`config.mk`:
```
export PLATFORM = ihp-sg13g2
export DESIGN_NAME = fetch_sequencer
export DESIGN_NICKNAME = d
export VERILOG_FILES = /design/src/rtl/fetch_pkg.sv /design/src/rtl/fetch_halt_detect.sv /design/src/rtl/fetch_sequencer.sv
export SDC_FILE = /design/constraint.sdc
export NUM_CORES = 1
export LEC_CHECK = 0
export BUFFER_PORTS_ARGS = -buffer_cell sg13g2_buf_2
export CAP_MARGIN = 20
export CORE_MARGIN = 20
export CORE_UTILIZATION = 57
export CTS_BUF_LIST = sg13g2_buf_4 sg13g2_buf_8
export DETAILED_ROUTE_END_ITERATION = 10
export GPL_TIMING_DRIVEN = 1
export MAX_ROUTING_LAYER = Metal4
export PLACE_DENSITY = 0.89
export SETUP_SLACK_MARGIN = 0.05
export SLEW_MARGIN = 20
export SYNTH_ARGS = -nofsm -noshare
export SYNTH_HDL_FRONTEND = slang
export SYNTH_SLANG_ARGS = --single-unit
```
`constraint.sdc`:
```
create_clock -name clk -period 1.6 [get_ports clk]
set_clock_uncertainty 0.15 [all_clocks]
set_input_delay 0.32 -clock clk [delete_from_list [all_inputs] [get_ports clk]]
set_output_delay 0.32 -clock clk [all_outputs]
set_load 0.02 [all_outputs]
```
`src/rtl/fetch_pkg.sv`:
```
// fetch_pkg
// Shared definitions for the instruction-fetch slice: the fetch FSM state
// type, the halt opcode and the default address/instruction widths.
package fetch_pkg;

   // Default program-counter / memory-address width (64-word memory).
   localparam int FETCH_ADDR_W  = 6;
   // Default instruction width.
   localparam int FETCH_INSTR_W = 16;

   // Upper seven instruction bits that identify a halt word.
   localparam logic [6:0] HALT_OPCODE = 7'b1111000;

   typedef enum logic [1:0] {
      ST_IDLE   = 2'd0,
      ST_FETCH  = 2'd1,
      ST_DRAIN  = 2'd2,
      ST_HALTED = 2'd3
   } fetch_state_e;

endpackage : fetch_pkg

```
`src/rtl/fetch_halt_detect.sv`:
```
// fetch_halt_detect
// Combinational halt-word recogniser. Compares the opcode field of the
// word currently read from instruction memory against HALT_OPCODE.
// Ports:
//   opcode  in  7  upper seven bits of the memory read data
//   is_halt out 1  high when opcode is the halt opcode
module fetch_halt_detect
   import fetch_pkg::*;
(
   input  logic [6:0] opcode,
   output logic       is_halt
);

   assign is_halt = (opcode == HALT_OPCODE);

endmodule : fetch_halt_detect

```
`src/rtl/fetch_sequencer.sv`:
```
// fetch_sequencer
// Instruction-fetch controller. Owns the program counter, drives the
// combinational instruction-memory read address, captures each fetched word
// into a single-entry valid/ready slot for decode, applies branch redirects
// and, when FETCH_HALT_DETECT_EN is defined, stops fetching after a halt word.
// Without FETCH_HALT_DETECT_EN the halt word is an ordinary instruction,
// DRAIN/HALTED are never entered and halted stays 0.
// Ports:
//   clk, reset        clock, synchronous active-high reset
//   start             pulse: leave IDLE and fetch from address 0
//   imem_addr         memory read address (equals pc)
//   imem_data         memory read data, valid in the same cycle
//   instr_out/pc      registered word and the address it came from
//   instr_valid/ready slot handshake with decode
//   redirect/target   taken branch from execute, replaces pc
//   busy, halted      status: fetching/draining, stopped after halt
module fetch_sequencer
   import fetch_pkg::*;
#(
   parameter int ADDR_W  = FETCH_ADDR_W,
   parameter int INSTR_W = FETCH_INSTR_W
)(
   input  logic               clk,
   input  logic               reset,
   input  logic               start,
   output logic [ADDR_W-1:0]  imem_addr,
   input  logic [INSTR_W-1:0] imem_data,
   output logic [INSTR_W-1:0] instr_out,
   output logic [ADDR_W-1:0]  instr_pc,
   output logic               instr_valid,
   input  logic               instr_ready,
   input  logic               redirect,
   input  logic [ADDR_W-1:0]  redirect_target,
   output logic               busy,
   output logic               halted
);

   fetch_state_e       state_r,       state_nxt_s;
   logic [ADDR_W-1:0]  pc_r,          pc_nxt_s;
   logic [INSTR_W-1:0] instr_out_r,   instr_out_nxt_s;
   logic [ADDR_W-1:0]  instr_pc_r,    instr_pc_nxt_s;
   logic               instr_valid_r, instr_valid_nxt_s;
   logic               busy_r,        busy_nxt_s;
   logic               halted_r,      halted_nxt_s;
   logic               slot_free_s;
   logic               halt_s;

`ifdef FETCH_HALT_DETECT_EN
   fetch_halt_detect u_halt_detect (
      .opcode  (imem_data[INSTR_W-1 -: 7]),
      .is_halt (halt_s)
   );
`else
   assign halt_s = 1'b0;
`endif

   // The slot can take a new word when empty or when decode takes the current one.
   assign slot_free_s = ~instr_valid_r | instr_ready;

   // Next-state, pc and output-slot logic for the fetch FSM.
   always_comb begin
      state_nxt_s       = state_r;
      pc_nxt_s          = pc_r;
      instr_out_nxt_s   = instr_out_r;
      instr_pc_nxt_s    = instr_pc_r;
      instr_valid_nxt_s = instr_valid_r;
      case (state_r)
         ST_IDLE: begin
            if (start) begin
               state_nxt_s = ST_FETCH;
               pc_nxt_s    = {ADDR_W{1'b0}};
            end else begin
               state_nxt_s = ST_IDLE;
            end
         end
         ST_FETCH: begin
            // Redirect wins over capture: the presented word is younger than the branch.
            if (redirect) begin
               pc_nxt_s          = redirect_target;
               instr_valid_nxt_s = 1'b0;
               state_nxt_s       = ST_FETCH;
            end else if (slot_free_s) begin
               instr_out_nxt_s   = imem_data;
               instr_pc_nxt_s    = pc_r;
               instr_valid_nxt_s = 1'b1;
               // Wraps modulo 2^ADDR_W by width truncation.
               pc_nxt_s          = pc_r + {{(ADDR_W-1){1'b0}}, 1'b1};
               if (halt_s) begin
                  state_nxt_s = ST_DRAIN;
               end else begin
                  state_nxt_s = ST_FETCH;
               end
            end else begin
               state_nxt_s = ST_FETCH;
            end
         end
         ST_DRAIN: begin
            // Only the halt word is in flight; wait for decode to take it.
            if (redirect) begin
               pc_nxt_s          = redirect_target;
               instr_valid_nxt_s = 1'b0;
               state_nxt_s       = ST_FETCH;
            end else if (instr_valid_r && instr_ready) begin
               instr_valid_nxt_s = 1'b0;
               state_nxt_s       = ST_HALTED;
            end else begin
               state_nxt_s = ST_DRAIN;
            end
         end
         ST_HALTED: begin
            state_nxt_s = ST_HALTED;
         end
         default: begin
            state_nxt_s       = ST_IDLE;
            pc_nxt_s          = {ADDR_W{1'b0}};
            instr_valid_nxt_s = 1'b0;
         end
      endcase
   end

   // Status flags are derived from the next state so they are registered with it.
   always_comb begin
`ifdef FETCH_HALT_DETECT_EN
      busy_nxt_s   = (state_nxt_s == ST_FETCH) || (state_nxt_s == ST_DRAIN);
      halted_nxt_s = (state_nxt_s == ST_HALTED);
`else
      busy_nxt_s   = (state_nxt_s != ST_IDLE);
      halted_nxt_s = 1'b0;
`endif
   end

   // State, pc, output slot and status registers with synchronous reset.
   always_ff @(posedge clk) begin
      if (reset) begin
         state_r       <= ST_IDLE;
         pc_r          <= {ADDR_W{1'b0}};
         instr_out_r   <= {INSTR_W{1'b0}};
         instr_pc_r    <= {ADDR_W{1'b0}};
         instr_valid_r <= 1'b0;
         busy_r        <= 1'b0;
         halted_r      <= 1'b0;
      end else begin
         state_r       <= state_nxt_s;
         pc_r          <= pc_nxt_s;
         instr_out_r   <= instr_out_nxt_s;
         instr_pc_r    <= instr_pc_nxt_s;
         instr_valid_r <= instr_valid_nxt_s;
         busy_r        <= busy_nxt_s;
         halted_r      <= halted_nxt_s;
      end
   end

   assign imem_addr   = pc_r;
   assign instr_out   = instr_out_r;
   assign instr_pc    = instr_pc_r;
   assign instr_valid = instr_valid_r;
   assign busy        = busy_r;
   assign halted      = halted_r;

endmodule : fetch_sequencer
```
==> summary.md <==
| Metric | Value |
|---|---|
| # Post-CTS Setup Buffers | 0 |
| Die height | 113 microns |
| P per Cell Area | 431 nW/um^2 |
| Final core occ | approximately four fifths |
| Clock root buffer | buf_4 |
| Predominant post-synthesis flop cell | dfrbpq_1 |
| Min-Delay Path Depth | 3 |
| Tcrit/Tclk final | around four fifths |
| RD Place Congestion | 0.616 |
| Final wirelength | between 6000 and 7000 microns |
| Worst Path Max Fanout | 8 |
| Leak | between 80 and 90 nW |
| Hold Vio Cnt, Final | 0 |
| Vias per cell | 5.24 |
| Fmax | 0.778 GHz |
| Synth Area per Inst | ~17 sq um |
| Vias | ~1400 |
| Worst R2R Setup Slack | about 310 ps |
| Num rows | 18 |
| DRT antenna net count | 0 |
| Seq pwr share | between 60 and 70% |
| CTS tree | built |
| I/O Pins | 58 |
| Initial Util | 61.1% |
| Worst rel slew slack | about nine tenths |
| Psw | 0.000293 W |
| Number of global-route vias before repair | ~1500 |
| Max-fanout violation count | 0 |
| Cell taking the most area after synthesis | dfrbpq_1 |
| WHS | ~110 ps |
| Crit. End Element | flip-flop |
| Syn-to-layout area delta | 29.1% |
| GR Overflow Total | 0 |
| Routed WL per cell | about 23 microns |
| Tot GR Track Use | around a tenth |
| Seq cells post-synth | 32 |
| Clk buf depth | 2 |
| CTS Buf Count | 9 |
| Global-route wire length before repair | between 9000 and 10000 microns |
| Antenna cell count | 0 |
| Status | complete, no violations |
| Synth area leaders | dfrbpq_1, a21oi_2, nand2_2, nand2_1, o21ai_1 |
| Share of the synthesized area in the top cell type | 52.0% |
| Kind of critical path | flip-flop to flip-flop |
| Fillers | 225 |
| Final min period | ~1300 ps |
| Post_cts resized | 0 |
| Final Setup Violations | 0 |
| Worst EP required | between 1500 and 2000 ps |
| Worst R2R Path Depth | 5 |
| Logic pwr share | roughly a tenth |
| Sink Count | 32 |
| P_int | 0.00139 W |
| Clk Latency, worst-skew pair | roughly 220 ps |
| Share of cells above drive strength 1 | between 40% and 50% |
| Final nets | ~310 |
| CTS H-tree lvls | 3 |
| Syn Inst Count | 176 |
| Top-count cell post-synth | dfrbpq_1 |
| Clock power share | a little under a quarter |
| Drt first-iter violations | 65 |
| Largest net degree at the start of global routing | 9 |
| Total power | about 0.0017 W |
| Hold_buf cts | 0 |
| Tapcell count | 0 |
| Post-synthesis sequential area ratio | between 50% and 60% |
| RSZ-0062 raised after global routing | no |
| Worst vdd ir | roughly 4.5 mV |
| Yosys warning count | 1 |
| Post-synthesis instance area | ~3000 sq um |
| Full die area | roughly 13000 sq um |
| Critical Path AT | approximately 1200 ps |
| Max cap viols | 0 |
| Final Max Slew Viols | 0 |
| Sw Share | 17.5% |
| Core Area | around 4900 sq um |
| IO Port Bufs | 56 |
| First-pass detailed-route iteration total | 4 |
| Synth unique cells | 30 |
| DP HPWL | just under 5000 microns |
| Worst hold path class | input pin to flip-flop |
| Least-Margin Pin Slew | 260 ps |
| Post-synth top cells | dfrbpq_1, nand2_1, a21oi_2, nand2_2, o21ai_1 |
| Initial antenna violation count | 0 |
| DRC | 0 |
| Startpoint Class | flip-flop |
| Clock transition at path regs | roughly 40 ps |
| Die width | about 110 microns |
| Fin Setup TNS | 0 ps |
[logic make-up (layout without fill, tap and decap cells)]
logic type	after synthesis	in the layout	synth area share (%)
AO/OA/AOI/OAI	49	49	19.0
flip-flops	32	32	52.0
buffers and inverters	17	86	5.36
AND/OR/NAND/NOR	76	76	23.2
other	2	33	0.482
[metal layers]
| metal | GRT usage, % | up-vias | wire length [microns] | part of all wire (%) |
|---|---|---|---|---|
| Metal1 | - | 786 | - | - |
| Metal4 | 0 | 0 | 115 | 1.8 |
| Metal5 | - | - | 0 | 0 |
| Metal3 | 10.1 | 28 | 2520 | 40 |
| Metal2 | 21.0 | 632 | 3740 | 59 |
[flip-flops by register name, indices dropped and copies added, names as in the netlist]
signal,cells
busy,1
instr_valid,1
state_r,2
instr_out,16
imem_addr,6
instr_pc,6
[critical path: stages, from the launching register on]
cell	delay, ps
dfrbpq_1	220
nor2b_2	160
or4_1	190
buf_1	200
nand2_1	130
a21oi_2	100
[worst paths after layout]
path	to	start
max	instr_out[9]	instr_valid
min	instr_out[0]	imem_data[0]
max reg2reg	instr_out[9]	instr_valid
min reg2reg	instr_out[12]	instr_out[12]
[cell usage in the layout (no fill, tap or decap)]
| master | n |
|---|---|
| buf_8 | 2 |
| or4_1 | 1 |
| nand2b_2 | 1 |
| buf_2 | 56 |
| nor4_1 | 1 |
| nand2b_1 | 1 |
| a22oi_1 | 3 |
| a21oi_2 | 20 |
| nor2_1 | 5 |
| buf_1 | 13 |
| o21ai_1 | 12 |
| nand3_1 | 3 |
| tiehi | 32 |
| tielo | 1 |
| and4_1 | 1 |
| nor2b_1 | 4 |
| and2_1 | 5 |
| nor3_1 | 3 |
| a221oi_1 | 1 |
| buf_4 | 9 |
| nor2_2 | 1 |
| and3_1 | 1 |
| nor2b_2 | 2 |
| nand2_1 | 27 |
| a21o_1 | 2 |
| inv_2 | 1 |
| a21oi_1 | 11 |
| nand2_2 | 20 |
| inv_1 | 5 |
| dfrbpq_1 | 32 |
[metrics by stage]
stage / std cells / cell area [sq um] / worst slack, ps
after floorplan: 207 / 3240 / 492
after global placement: 267 / 3760 / 272
after detailed placement: 267 / 3760 / 268
after CTS: 276 / 3890 / 304
after global routing: 276 / 3890 / 213
final: 276 / 3890 / 314
[final cells by class]
type	count	area [sq um]	area share (%)
multi-input cells	125	1270	32.6
flip-flops and latches	32	1570	40.3
clock buffers	9	131	3.36
tie cells	33	240	6.15
inverters	6	34.5	0.886
repair buffers	71	650	16.7
[power by group through the flow]
stage | Clock (W) | Combinational (W) | Sequential, W
3_3_place_gp | 0 | 0.000156 | 0.00114
6_report | 0.000386 | 0.000162 | 0.00113
5_1_grt | 0.000427 | 0.000178 | 0.00113
4_1_cts | 0.000392 | 0.000160 | 0.00113
3_5_place_dp | 0 | 0.000159 | 0.00114
2_1_floorplan | 0 | 0.0000835 | 0.00115
Power figures use the tool's default switching activity.
